[src/rtl/sync_probe_pkg.sv]
// Shared types for the probe packer: record layout, record types and FSM states.
package sync_probe_pkg;

  localparam int TS_W = 27;

  typedef enum logic [3:0] {
    PT_DIVERGE  = 4'd1,
    PT_COMMIT   = 4'd2,
    PT_DONE     = 4'd3,
    PT_OVERFLOW = 4'd4
  } probe_type_e;

  typedef struct packed {
    probe_type_e     ptype;
    logic            side;
    logic [TS_W-1:0] ts;
    logic [31:0]     payload;
  } probe_rec_t;

  typedef enum logic [1:0] {
    ST_SYNC,
    ST_DIVERGED,
    ST_FINISHED
  } fsm_state_e;

  function automatic probe_rec_t make_rec(probe_type_e t, logic side,
                                          logic [TS_W-1:0] ts, logic [31:0] payload);
    probe_rec_t r;
    r.ptype   = t;
    r.side    = side;
    r.ts      = ts;
    r.payload = payload;
    return r;
  endfunction

endpackage

[src/rtl/sync_probe_packer_fifo.sv]
// Record FIFO accepting up to two in-order pushes and one pop per edge.
module probe_fifo2w1r #(
  parameter int DEPTH = 8,
  parameter int W     = 64,
  localparam int AW   = $clog2(DEPTH)
) (
  input  logic         clock,
  input  logic         reset,
  input  logic [1:0]   push_n,
  input  logic [W-1:0] push_data0,
  input  logic [W-1:0] push_data1,
  input  logic         pop,
  output logic [W-1:0] head,
  output logic [AW:0]  free_cnt,
  output logic         empty
);

  logic [W-1:0]  mem_q [DEPTH];
  logic [AW-1:0] wr_q, wr_d;
  logic [AW-1:0] rd_q, rd_d;
  logic [AW:0]   cnt_q, cnt_d;

  always_comb begin
    wr_d  = wr_q + AW'(push_n);
    rd_d  = rd_q + AW'(pop);
    cnt_d = cnt_q + (AW+1)'(push_n) - (AW+1)'(pop);
  end

  always_ff @(posedge clock or negedge reset) begin
    if (!reset) begin
      wr_q  <= '0;
      rd_q  <= '0;
      cnt_q <= '0;
    end else begin
      wr_q  <= wr_d;
      rd_q  <= rd_d;
      cnt_q <= cnt_d;
    end
  end

  // Storage carries no reset; the count alone defines which entries are live.
  always_ff @(posedge clock) begin
    if (push_n != 2'd0) mem_q[wr_q] <= push_data0;
    if (push_n == 2'd2) mem_q[wr_q + AW'(1)] <= push_data1;
  end

  assign head     = mem_q[rd_q];
  assign free_cnt = (AW+1)'(DEPTH) - cnt_q;
  assign empty    = (cnt_q == '0);

endmodule

[src/rtl/sync_probe_packer.sv]
// Detects the first DUT/variant enqueue divergence, then packs commit and done
// events into 64-bit probe records streamed through a small FIFO.
module sync_probe_packer
  import sync_probe_pkg::*;
#(
  parameter int          FIFO_DEPTH = 8,
  parameter logic [31:0] DONE_INST  = 32'h00302013,
  parameter int          MAX_WINDOW = 4096
) (
  input  logic        clock,
  input  logic        reset,
  input  logic        dut_enq_valid,
  input  logic [31:0] dut_enq_inst,
  input  logic        vnt_enq_valid,
  input  logic [31:0] vnt_enq_inst,
  input  logic        dut_commit_valid,
  input  logic [31:0] dut_commit_inst,
  input  logic        vnt_commit_valid,
  input  logic [31:0] vnt_commit_inst,
  output logic        probe_wen,
  output logic [63:0] probe_write,
  output logic        diverged,
  output logic        finished,
  output logic        timed_out,
  output logic [15:0] drop_count
);

  localparam int AW    = $clog2(FIFO_DEPTH);
  localparam int WIN_W = $clog2(MAX_WINDOW) + 1;
  localparam logic [WIN_W-1:0] WIN_LAST = WIN_W'(MAX_WINDOW - 1);

  fsm_state_e      state_q, state_d;
  logic [TS_W-1:0] ts_q, ts_d;
  logic [WIN_W-1:0] win_q, win_d;
  logic            dut_done_q, dut_done_d;
  logic            vnt_done_q, vnt_done_d;
  logic            diverged_q, diverged_d;
  logic            finished_q, finished_d;
  logic            timed_out_q, timed_out_d;
  logic            ovf_pend_q, ovf_pend_d;
  logic            ovf_act_q, ovf_act_d;
  logic [63:0]     ovf_rec_q, ovf_rec_d;
  logic [15:0]     drop_q, drop_d;

  logic [63:0] dut_rec, vnt_rec, cand0, cand1;
  logic [1:0]  n_cand, n_acc, n_drop;
  logic        mismatch, dut_log, vnt_log, dut_hit, vnt_hit;
  logic        pop, ovf_start, fifo_empty;
  logic [AW:0] fifo_free;
  logic [63:0] fifo_head;
  logic [16:0] drop_sum;
  int          avail;

  assign mismatch = (dut_enq_valid != vnt_enq_valid) ||
                    (dut_enq_valid && vnt_enq_valid && (dut_enq_inst != vnt_enq_inst));
  assign dut_hit  = (dut_commit_inst == DONE_INST);
  assign vnt_hit  = (vnt_commit_inst == DONE_INST);
  assign dut_rec  = make_rec(dut_hit ? PT_DONE : PT_COMMIT, 1'b0, ts_q, dut_commit_inst);
  assign vnt_rec  = make_rec(vnt_hit ? PT_DONE : PT_COMMIT, 1'b1, ts_q, vnt_commit_inst);

  assign pop       = ~ovf_act_q & ~fifo_empty;
  assign ovf_start = ovf_pend_q & fifo_empty & ~ovf_act_q;

  always_comb begin
    state_d     = state_q;
    ts_d        = ts_q + TS_W'(1);
    win_d       = win_q;
    dut_done_d  = dut_done_q;
    vnt_done_d  = vnt_done_q;
    diverged_d  = diverged_q;
    finished_d  = finished_q;
    timed_out_d = timed_out_q;
    cand0       = dut_rec;
    cand1       = vnt_rec;
    n_cand      = 2'd0;
    dut_log     = 1'b0;
    vnt_log     = 1'b0;

    case (state_q)
      ST_SYNC: begin
        if (mismatch) begin
          cand0      = make_rec(PT_DIVERGE, 1'b0, ts_q, dut_enq_inst);
          n_cand     = 2'd1;
          state_d    = ST_DIVERGED;
          diverged_d = 1'b1;
          win_d      = '0;
        end
      end
      ST_DIVERGED: begin
        dut_log    = dut_commit_valid & ~dut_done_q;
        vnt_log    = vnt_commit_valid & ~vnt_done_q;
        dut_done_d = dut_done_q | (dut_log & dut_hit);
        vnt_done_d = vnt_done_q | (vnt_log & vnt_hit);
        // Compact candidates so the DUT record always occupies the first slot.
        if (dut_log) begin
          n_cand = vnt_log ? 2'd2 : 2'd1;
        end else if (vnt_log) begin
          cand0  = vnt_rec;
          n_cand = 2'd1;
        end
        win_d = win_q + WIN_W'(1);
        if (dut_done_d && vnt_done_d) begin
          state_d    = ST_FINISHED;
          finished_d = 1'b1;
        end else if (win_q == WIN_LAST) begin
          state_d     = ST_FINISHED;
          finished_d  = 1'b1;
          timed_out_d = 1'b1;
        end
      end
      default: ;
    endcase
  end

  // Drops fall off the tail of the compacted list, so VNT is shed before DUT.
  always_comb begin
    avail = int'(fifo_free) + int'(pop);
    if (avail < int'(n_cand)) n_acc = 2'(avail);
    else                      n_acc = n_cand;
    n_drop   = n_cand - n_acc;
    drop_sum = {1'b0, drop_q} + 17'(n_drop);
    drop_d   = drop_sum[16] ? 16'hFFFF : drop_sum[15:0];
    ovf_act_d  = ovf_start;
    ovf_pend_d = (ovf_pend_q & ~ovf_start) | (n_drop != 2'd0);
    ovf_rec_d  = ovf_start ? 64'(make_rec(PT_OVERFLOW, 1'b0, ts_q, {16'b0, drop_q}))
                           : ovf_rec_q;
  end

  always_ff @(posedge clock or negedge reset) begin
    if (!reset) begin
      state_q     <= ST_SYNC;
      ts_q        <= '0;
      win_q       <= '0;
      dut_done_q  <= 1'b0;
      vnt_done_q  <= 1'b0;
      diverged_q  <= 1'b0;
      finished_q  <= 1'b0;
      timed_out_q <= 1'b0;
      ovf_pend_q  <= 1'b0;
      ovf_act_q   <= 1'b0;
      ovf_rec_q   <= '0;
      drop_q      <= '0;
    end else begin
      state_q     <= state_d;
      ts_q        <= ts_d;
      win_q       <= win_d;
      dut_done_q  <= dut_done_d;
      vnt_done_q  <= vnt_done_d;
      diverged_q  <= diverged_d;
      finished_q  <= finished_d;
      timed_out_q <= timed_out_d;
      ovf_pend_q  <= ovf_pend_d;
      ovf_act_q   <= ovf_act_d;
      ovf_rec_q   <= ovf_rec_d;
      drop_q      <= drop_d;
    end
  end

  probe_fifo2w1r #(
    .DEPTH (FIFO_DEPTH),
    .W     (64)
  ) u_fifo (
    .clock      (clock),
    .reset      (reset),
    .push_n     (n_acc),
    .push_data0 (cand0),
    .push_data1 (cand1),
    .pop        (pop),
    .head       (fifo_head),
    .free_cnt   (fifo_free),
    .empty      (fifo_empty)
  );

  assign probe_wen   = ovf_act_q | ~fifo_empty;
  assign probe_write = ovf_act_q ? ovf_rec_q : (fifo_empty ? 64'd0 : fifo_head);
  assign diverged    = diverged_q;
  assign finished    = finished_q;
  assign timed_out   = timed_out_q;
  assign drop_count  = drop_q;

endmodule

[config.mk]
export PLATFORM = ihp-sg13g2
export DESIGN_NAME = sync_probe_packer
export DESIGN_NICKNAME = d
export VERILOG_FILES = /design/src/rtl/sync_probe_pkg.sv /design/src/rtl/sync_probe_packer_fifo.sv /design/src/rtl/sync_probe_packer.sv
export SDC_FILE = /design/constraint.sdc
export NUM_CORES = 1
export LEC_CHECK = 0
export BUFFER_PORTS_ARGS = -buffer_cell sg13g2_buf_2
export CORE_AREA = 20 20 383 386
export DETAILED_ROUTE_END_ITERATION = 7
export DIE_AREA = 0 0 403 406
export PLACE_DENSITY_LB_ADDON = 0.1
export REMOVE_ABC_BUFFERS = 1
export SLEW_MARGIN = 20
export SYNTH_ARGS = -nofsm -noshare
export SYNTH_HDL_FRONTEND = slang
export SYNTH_SLANG_ARGS = --single-unit
[constraint.sdc]
create_clock -name clock -period 2.9 [get_ports clock]
set_input_delay 0.29 -clock clock [delete_from_list [all_inputs] [get_ports clock]]
set_output_delay 0.29 -clock clock [all_outputs]
set_load 0.01 [all_outputs]
==> flow_metrics.tcl, run 1 <==
set metrics [dict create \
    dieWidth_um 403 \
    stdcell_area_sq_mm 0.0735 \
    timing.fmax_ghz 0.375 \
    vias_per_cell 6.40 \
    internal_power_mw 19.0 \
    clk_latency_ns 0.34 \
    cp.arrival_ns 2.89 \
    dieArea_sq_mm 0.164 \
    setup_viol 0 \
    row_count 96 \
    drive_gt1_frac 0.114 \
    ir_worst_vdd_v 0.0259 \
    period_needed_ns 2.66 \
    fillers 7036 \
    synth_warnings 1 \
    grt_first_pass_wirelength_um 224000 \
    fin_cells 4315 \
    nNetsFinal 4447 \
    metal2_length_um 77600 \
    dpl.cell_count 4217 \
    synth_area_per_cell_sq_um 18.4 \
    worstSetupPathType "register to register" \
    fin_skew_ns 0.00916 \
    grt_overflow 0 \
    wl_metal4_um 5480 \
    synth_area_leaders "dfrbpq_1 48%, mux4_1 7.5%, mux2_1 7.3%" \
    finalCritPeriodShare 0.918 \
    ctsHoldBuffers 0 \
    num_vias 27612 \
    synth-seq-cells 615 \
    switching_share 0.214 \
    place_congestion 0.561 \
    root_buffer "buf_16" \
    syn_to_final_growth_pct 17.0 \
    violations "max-fanout violations" \
    drv_fanout 1 \
    path_cells "nand2b_1 -> nor3_1 -> buf_1 -> buf_1 -> nand2_1 -> buf_1 -> buf_1 -> a221oi_1 -> buf_8 -> buf_4 -> o21ai_1 -> a21o_1" \
    combPwrFrac 0.208 \
    dr.pass1.iters 4 \
    wire_per_inst_um 35.7 \
    tap_cells 0 \
    max-slew-margin-rel 0.740 \
    track_usage 0.120 \
    grt_setup_unrepaired "false" \
    cpMostUsedCell "buf_1" \
    htreeDepth 4 \
    antenna-diode-count 0 \
    critical-path-top-delay-family "buffers and inverters" \
    status "finished, violations left" \
    place_area_sq_mm 0.0691 \
    die_y_um 406 \
    r2r-start "state_q[1]$_DFFE_PN0P_" \
    synth_common_cells "615 x dfrbpq_1, 443 x o21ai_1, 265 x buf_1" \
    port_buffers 216 \
    max_stage_delay_ns 0.35 \
    clock_path_buffers 3 \
    drt_iter0_markers 1563 \
    hp-start "vnt_commit_valid" \
    critical_path_peak_fanout 8 \
    cts_tree "built" \
    clock-sinks 615 \
    final_util 0.559 \
    cp_num_buf_inv 6 \
    core_sq_mm 0.132 \
    slew_viol_final 0 \
    synth_cell_types 40 \
    antenna_found_initial 1 \
    maxCapViolCount 0 \
    crit_required_ns 3.12 \
    yosysMostFrequentCell "dfrbpq_1" \
    yosys.area.top_type "dfrbpq_1" \
    power_leakage_nw 4090 \
    crit_start "state_q[1]$_DFFE_PN0P_" \
    netlist_area_sq_mm 0.0628 \
    io_pins 218 \
    p_seq_frac 0.484 \
    clkTransAtPathRegs_ns 0.03 \
    hpwl_um 120000 \
    ys_seq_area_frac 0.480 \
    post_cts.repair.setup_buffers 0 \
    numCtsBuffers 94 \
    worstSetupStartpointType "register" \
    power_switching_mw 5.19 \
    p_clk_frac 0.309 \
    netlist_instances 3420 \
    power_density_mw_per_mm2 329 \
    first_global_vias 28192 \
    synth_top_area_frac 0.480 \
    seq_area_sq_mm 0.0301 \
    start_util 0.478 \
    worst_pin_slew_ns 0.652 \
    ys.flop_type "dfrbpq_1" \
    routed_wl_um 154000 \
    multiInputGateArea_sq_mm 0.0267 \
    metal3_length_um 71000 \
    antenna_left 0 \
    hp-class "input port to register" \
    cp-end-kind "register" \
    hold_viol 0 \
    grt_max_degree 17 \
    drc 0 \
    post_cts_resized 0 \
    crit_slowest_cell "nor3_1" \
]
power by group through the flow:
stage	registers [mW]	clock network (mW)	logic, mW
global route	11.7	7.84	5.40
global placement	11.8	0	5.06
floorplan	12.2	0	3.96
finish	11.7	7.47	5.03
CTS	11.7	7.52	5.07
detailed placement	11.8	0	5.05
routing by layer:
metal   global-route usage  vias up  part of all wire
Metal4             0.00208        4             0.036
Metal1                   -    13907                 -
Metal3               0.201      730              0.46
Metal2               0.285    12971              0.50
Metal5                   0        -          0.000058
cell type report:
class,count,share of cell area
inverter,257,0.0190
clock inverter,1,0.0000740
sequential,615,0.410
multi-input combinational,2116,0.363
tie,497,0.0491
timing repair buffer,732,0.0993
clock buffer,97,0.0598
layout by cell type, fill, tap and decap left out, types with 4 or more instances in the layout:
master	count
a21o_1	238
o21ai_1	443
and4_1	10
and2_1	14
inv_1	258
mux2_1	253
a21oi_1	92
a22oi_1	168
buf_2	289
buf_1	347
nand4_1	110
nor2_2	4
and3_1	8
a221oi_1	19
nand2_1	203
buf_8	61
dfrbpq_1	615
nor2b_1	57
or2_1	39
nor4_1	27
nand3_1	57
nor3_1	30
mux4_1	124
xor2_1	45
tiehi	496
nor2_1	81
buf_4	28
nand2b_1	46
xnor2_1	36
buf_16	104
through the flow:
stage	setup TNS [ns]	total power [mW]	setup slack (ns)	hold slack, ns
finish	0	24.2	0.237	0.191
global route	0	25.0	0.119	0.147
CTS	0	24.3	0.337	0.155
detailed placement	0	16.9	0.101	0.276
global placement	0	16.9	0.0865	0.272
floorplan	-2510.90	16.2	-5.59	0.262
cells by family (layout without fill, tap and decap cells):
| group | after synthesis | in the layout | synth area share |
|---|---|---|---|
| and+or+nand+nor | 696 | 696 | 0.0985 |
| xor gates and xnor gates | 81 | 81 | 0.0187 |
| buffers and inverters | 687 | 1087 | 0.0956 |
| other | 2 | 497 | 0.000231 |
| DFF | 615 | 615 | 0.480 |
| AOI/OAI and AO/OA | 962 | 962 | 0.159 |
| muxes | 377 | 377 | 0.148 |
path summary, 6_finish.rpt:
path,endpoint,slack (ns),depth (start not counted)
worst min-delay path,vnt_done_q$_DFFE_PN0P_,0.19,3
worst max-delay path,u_fifo.mem_q[1][9]$_DFFE_PP_,0.24,12
worst max register to register,u_fifo.mem_q[1][9]$_DFFE_PP_,0.24,12
max in group asynchronous,drop_count[14]$_DFF_PN0_,1.88,4
min in group asynchronous,ts_q[6]$_DFF_PN0_,0.35,2
worst min register to register,finished$_DFFE_PN0P_,0.28,1
state kept, by name, indices dropped and copies added (netlist names):
signal,cells
u_fifo.mem_q,496
ovf_rec_q,44
ts_q,27
drop_count,16
win_q,13
u_fifo.cnt_q,4
u_fifo.rd_q,3
u_fifo.wr_q,3
state_q,2
diverged,1
dut_done_q,1
finished,1
ovf_act_q,1
ovf_pend_q,1
timed_out,1
vnt_done_q,1
worst reg2reg max path: cells and delay by family, from the launching register on:
kind | cells | stage delay [ns]
buffers and inverters | 6 | 0.97
AND/OR/NAND/NOR | 3 | 0.82
flip-flops | 1 | 0.22
AO/OA/AOI/OAI | 3 | 0.53
Power figures use the tool's default switching activity.
==> run 2: changes to the inputs <==
==> constraint.sdc (replaced) <==
create_clock -name clock -period 2.85 [get_ports clock]
set_input_delay 0.285 -clock clock [delete_from_list [all_inputs] [get_ports clock]]
set_output_delay 0.285 -clock clock [all_outputs]
set_load 0.01 [all_outputs]
==> flow_metrics.tcl, run 2 (synthesis gave the netlist of run 1 again) <==
set metrics [dict create \
    start_util 0.478 \
    fillers 6995 \
    routed_wl_um 153000 \
    antenna_found_initial 0 \
    slew_viol_final 0 \
    wire_per_inst_um 35.4 \
    setup_viol 0 \
    fin_skew_ns 0.0207 \
    hp-class "input port to register" \
    ctsHoldBuffers 0 \
    grt_max_degree 17 \
    grt_overflow 0 \
    drc 0 \
    worstSetupStartpointType "input port" \
    dieArea_sq_mm 0.164 \
    num_vias 27674 \
    crit_required_ns 3.06 \
    dr.pass1.iters 5 \
    clk_latency_ns 0.35 \
    ir_worst_vdd_v 0.00794 \
    reg_top3 "u_fifo.mem_q: 496 flops, ovf_rec_q: 44 flops, ts_q: 27 flops" \
    seq_area_sq_mm 0.0301 \
    hold_slack_ns 0.204 \
    first_global_vias 28369 \
    track_usage 0.120 \
    syn_to_final_growth_pct 17.0 \
    dieWidth_um 403 \
    root_buffer "buf_16" \
    timing.fmax_ghz 0.389 \
    grt_first_pass_wirelength_um 224000 \
    grt_busiest_layer "Metal2" \
    finalCritPeriodShare 0.902 \
    drv_fanout 1 \
    clock-sinks 615 \
    vias_per_cell 6.39 \
    period_needed_ns 2.57 \
    status "finished, violations left" \
    cp.arrival_ns 2.78 \
    io_pins 218 \
    wl_metal4_um 5850 \
    worst_pin_slew_ns 0.529 \
    layout_commonest_cell "dfrbpq_1" \
    metal3_length_um 70400 \
    antenna_left 0 \
    maxCapViolCount 0 \
    power_leakage_nw 4090 \
    worstSetupPathType "input port to register" \
    tap_cells 0 \
    hold_viol 0 \
    cpMostUsedCell "buf_2" \
    path_cells "buf_2 -> xor2_1 -> buf_4 -> nor4_1 -> buf_4 -> nand4_1 -> nor4_1 -> buf_2 -> a221oi_1 -> buf_2 -> buf_1 -> a221oi_1 -> buf_2 -> buf_1 -> a22oi_1 -> o21ai_1" \
    violations "max-fanout violations" \
    core_sq_mm 0.132 \
    port_buffers 216 \
    hpwl_um 119000 \
    multiInputGateArea_sq_mm 0.0267 \
    cts_tree "built" \
    cp_num_buf_inv 8 \
    drive_gt1_frac 0.112 \
    largest_reg_flops 496 \
    clkTransAtPathRegs_ns 0.03 \
    grt_setup_unrepaired "false" \
    numCtsBuffers 94 \
    tns_ns 0 \
    metal2_length_um 77000 \
    place_congestion 0.552 \
    clock_path_buffers 3 \
    nNetsFinal 4466 \
    row_count 96 \
    critical-path-top-delay-family "buffers and inverters" \
    htreeDepth 4 \
    metal4_usage 0.00292 \
    top_register "u_fifo.mem_q" \
    crit_slowest_cell "a221oi_1" \
    post_cts.repair.setup_buffers 0 \
    max_stage_delay_ns 0.30 \
    cp-end-kind "register" \
    final_cell_mix "615 x dfrbpq_1, 496 x tiehi, 443 x o21ai_1" \
    metal3_usage 0.201 \
    antenna-diode-count 0 \
    drt_iter0_markers 1727 \
    critical_path_peak_fanout 8 \
    die_y_um 406 \
    max-slew-margin-rel 0.789 \
    grt.metal2_usage 0.283 \
    power_density_mw_per_mm2 336 \
    post_cts_resized 0 \
]
[run 2: cell count changes in the layout (fill, tap and decap cells not counted)]
cell | previous run | this run
buf_16 | 104 | 101
buf_8 | 61 | 57
buf_4 | 28 | 34
buf_2 | 289 | 283
buf_1 | 347 | 373
[run 2: report_power, final]
group,internal (mW),switching [mW]
clock network,4.94,2.65
registers,11.7,0.167
logic,2.69,2.51
total,19.4,5.33
[run 2: cell type report]
class,instances,share of cell area
clock buffers,97,0.0598
clock inverters,1,0.0000740
inverters,257,0.0190
multi-input cells,2116,0.363
flip-flops and latches,615,0.410
tie cells,497,0.0491
repair buffers,751,0.0992
[run 2: worst reg2reg max path: stages (launching register included)]
cell,delay (ns)
dfrbpq_1,0.23
or4_1,0.23
buf_1,0.11
a221oi_1,0.14
o21ai_1,0.11
a21oi_2,0.26
a221oi_1,0.13
buf_2,0.15
buf_1,0.13
a221oi_1,0.35
buf_8,0.19
buf_1,0.16
o21ai_1,0.08
a21o_1,0.11
[run 2: worst paths after layout]
| kind | endpoint | start | cells past startpoint | slack, ns |
|---|---|---|---|---|
| worst min-delay path | vnt_done_q$_DFFE_PN0P_ | vnt_commit_valid | 3 | 0.20 |
| max in group asynchronous | state_q[0]$_DFFE_PN0P_ | reset | 5 | 1.80 |
| worst max-delay path | u_fifo.mem_q[4][27]$_DFFE_PP_ | vnt_enq_inst[24] | 16 | 0.28 |
| min in group asynchronous | diverged$_DFFE_PN0P_ | reset | 2 | 0.35 |
| worst max register to register | u_fifo.mem_q[1][1]$_DFFE_PP_ | u_fifo.cnt_q[1]$_DFF_PN0_ | 13 | 0.35 |
| worst min register to register | timed_out$_DFFE_PN0P_ | timed_out$_DFFE_PN0P_ | 1 | 0.28 |
[run 2: stage by stage]
stage | setup slack [ns] | std cells | instance area (sq um) | total power [mW] | util
after floorplan | -5.64 | 3485 | 61800 | 16.4 | -
after global placement | 0.0238 | 4236 | 69100 | 17.2 | 0.526
after detailed placement | 0.0225 | 4236 | 69100 | 17.2 | 0.526
after CTS | 0.360 | 4334 | 73500 | 24.8 | 0.559
after global routing | 0.0751 | 4334 | 73500 | 25.5 | 0.559
final | 0.280 | 4334 | 73500 | 24.7 | 0.559
[run 2: per-layer routing]
metal	part of all wire	up-vias
Metal1	-	13964
Metal2	0.50	12968
Metal3	0.46	740
Metal5	0.00023	-
Metal4	0.038	2
==> run 3: changes to the inputs <==
--- a/config.mk
+++ b/config.mk
@@ -5,10 +5,10 @@
 export SDC_FILE = /design/constraint.sdc
 export NUM_CORES = 1
 export LEC_CHECK = 0
-export BUFFER_PORTS_ARGS = -buffer_cell sg13g2_buf_2
 export CORE_AREA = 20 20 383 386
 export DETAILED_ROUTE_END_ITERATION = 7
 export DIE_AREA = 0 0 403 406
+export DONT_BUFFER_PORTS = 1
 export PLACE_DENSITY_LB_ADDON = 0.1
 export REMOVE_ABC_BUFFERS = 1
 export SLEW_MARGIN = 20
==> flow_metrics.tcl, run 3 (synthesis gave the netlist of run 1 again) <==
set metrics [dict create \
    status "finished, violations left" \
    violations "max-fanout violations" \
    metal2_length_um 78100 \
    r2r-start "ovf_act_q$_DFF_PN0_" \
    cp-end-kind "register" \
    drt_iter0_markers 1689 \
    crit_slowest_cell "nor4_1" \
    layout_commonest_cell "dfrbpq_1" \
    cts_tree "built" \
    hold_slack_ns 0.0612 \
    crit_end "u_fifo.mem_q[0][28]$_DFFE_PP_" \
    dpl.cell_count 3932 \
    fillers 7077 \
    cp_num_buf_inv 3 \
    dieWidth_um 403 \
    reg2regPathDepth 10 \
    track_usage 0.122 \
    die_y_um 406 \
    metal3_length_um 69300 \
    nNetsFinal 4163 \
    hpwl_um 119000 \
    setup_viol 0 \
    reg2reg_slack_ns 0.14 \
    root_buffer "buf_16" \
    dr.pass1.iters 5 \
    r2r-end "u_fifo.mem_q[0][21]$_DFFE_PP_" \
    io_pins 218 \
    row_count 96 \
    final_cell_mix "615 x dfrbpq_1, 496 x tiehi, 443 x o21ai_1" \
    grt_max_degree 120 \
    hold_viol 0 \
    critical_path_peak_fanout 8 \
    timing.fmax_ghz 0.368 \
    slew_viol_final 0 \
    start_util 0.478 \
    max_stage_delay_ns 0.38 \
    routed_wl_um 156000 \
    max-slew-margin-rel 0.703 \
    crit_start "vnt_enq_inst[22]" \
    drc 0 \
    power_density_mw_per_mm2 344 \
    syn_to_final_growth_pct 12.1 \
    period_needed_ns 2.72 \
    clock_path_buffers 3 \
    crit_required_ns 3.05 \
    cpMostUsedCell "buf_1" \
    first_global_vias 28023 \
    maxCapViolCount 0 \
    htreeDepth 4 \
    dieArea_sq_mm 0.164 \
    path_depth 11 \
    tap_cells 0 \
    grt_overflow 0 \
    critical-path-top-delay-family "simple AND/OR/NAND/NOR gates" \
    finalCritPeriodShare 0.954 \
    hp-class "input port to asynchronous set/reset pin" \
    antenna_left 0 \
    worst_pin_slew_ns 0.745 \
    clkTransAtPathRegs_ns 0.03 \
    ir_worst_vdd_v 0.00636 \
    grt_setup_unrepaired "false" \
    grt_first_pass_wirelength_um 228000 \
    num_vias 27450 \
    worstSetupStartpointType "input port" \
    power_leakage_nw 4250 \
    setup_ws_ns 0.132 \
    vias_per_cell 6.81 \
    fin_cells 4031 \
    antenna-diode-count 0 \
    cp.arrival_ns 2.92 \
    worstSetupPathType "input port to register" \
    largest_reg_flops 496 \
    pre_cts_slack_ns -0.200 \
    wire_per_inst_um 38.8 \
    drive_gt1_frac 0.0603 \
    antenna_found_initial 0 \
    fin_skew_ns 0.0153 \
    post_cts.repair.setup_buffers 0 \
    top_register "u_fifo.mem_q" \
    drv_fanout 1 \
    path_cells "xor2_1 -> nor4_1 -> nand4_1 -> nor4_1 -> a221oi_1 -> buf_1 -> a221oi_1 -> buf_1 -> buf_1 -> a22oi_1 -> o21ai_1" \
    reg_top3 "u_fifo.mem_q: 496 flops, ovf_rec_q: 44 flops, ts_q: 27 flops" \
    port_buffers 0 \
    clock-sinks 615 \
    wl_metal4_um 8670 \
    clk_latency_ns 0.35 \
    core_sq_mm 0.132 \
    place_congestion 0.589 \
    numCtsBuffers 94 \
]
==> run 3: changes by cell type in the layout (fill, tap and decap cells not counted), sizes merged <==
cell,before,now
dlygate4sd3,0,1
buf,848,544
==> run 3: power by group <==
group	switching, mW	internal (mW)	total, mW
Combinational	2.30	2.36	4.66
Clock	2.68	4.94	7.63
Sequential	0.187	11.7	11.9
==> run 3: worst min path at each step <==
stage | from | end | cells past startpoint
finish | reset | diverged$_DFFE_PN0P_ | 0
global route | vnt_commit_inst[5] | u_fifo.mem_q[6][5]$_DFFE_PP_ | 2
CTS | vnt_commit_inst[5] | u_fifo.mem_q[6][5]$_DFFE_PP_ | 2
detailed placement | ovf_rec_q[35]$_DFFE_PN0P_ | ovf_rec_q[35]$_DFFE_PN0P_ | 2
global placement | ovf_rec_q[62]$_DFFE_PN0P_ | ovf_rec_q[62]$_DFFE_PN0P_ | 1
floorplan | ovf_rec_q[62]$_DFFE_PN0P_ | ovf_rec_q[62]$_DFFE_PN0P_ | 1
==> run 3: layout make-up <==
type / instances / area [sq um] / area share
clock buffers: 97 / 4400 / 0.0625
clock inverters: 1 / 5.44 / 0.0000773
inverters: 257 / 1400 / 0.0199
multi-input cells: 2116 / 26700 / 0.379
flip-flops and latches: 615 / 30100 / 0.428
tie cells: 497 / 3610 / 0.0512
repair buffers: 448 / 4210 / 0.0597
==> run 3: metal layers <==
metal / up-vias / part of all wire / track usage
Metal3: 970 / 0.44 / 0.196
Metal5: - / 0.0013 / 0
Metal1: 13328 / - / -
Metal2: 13128 / 0.50 / 0.291
Metal4: 24 / 0.055 / 0.0100
==> run 3: per-stage QoR <==
| step | instance area, sq um | setup TNS (ns) | power, mW | util |
|---|---|---|---|---|
| global route | 70400 | 0 | 24.9 | 0.536 |
| global placement | 66000 | -15.88 | 16.7 | 0.502 |
| floorplan | 61800 | -2539.74 | 16.4 | - |
| detailed placement | 66000 | -24.31 | 16.7 | 0.502 |
| CTS | 70400 | 0 | 24.3 | 0.536 |
| finish | 70400 | 0 | 24.2 | 0.536 |
==> run 3: what timing repair did <==
item | in CTS | in global routing
resized for setup | 0 | 1
hold endpoints to repair | 2 | 0
hold buffers | 1 | 0
setup endpoints to repair | 0 | 8
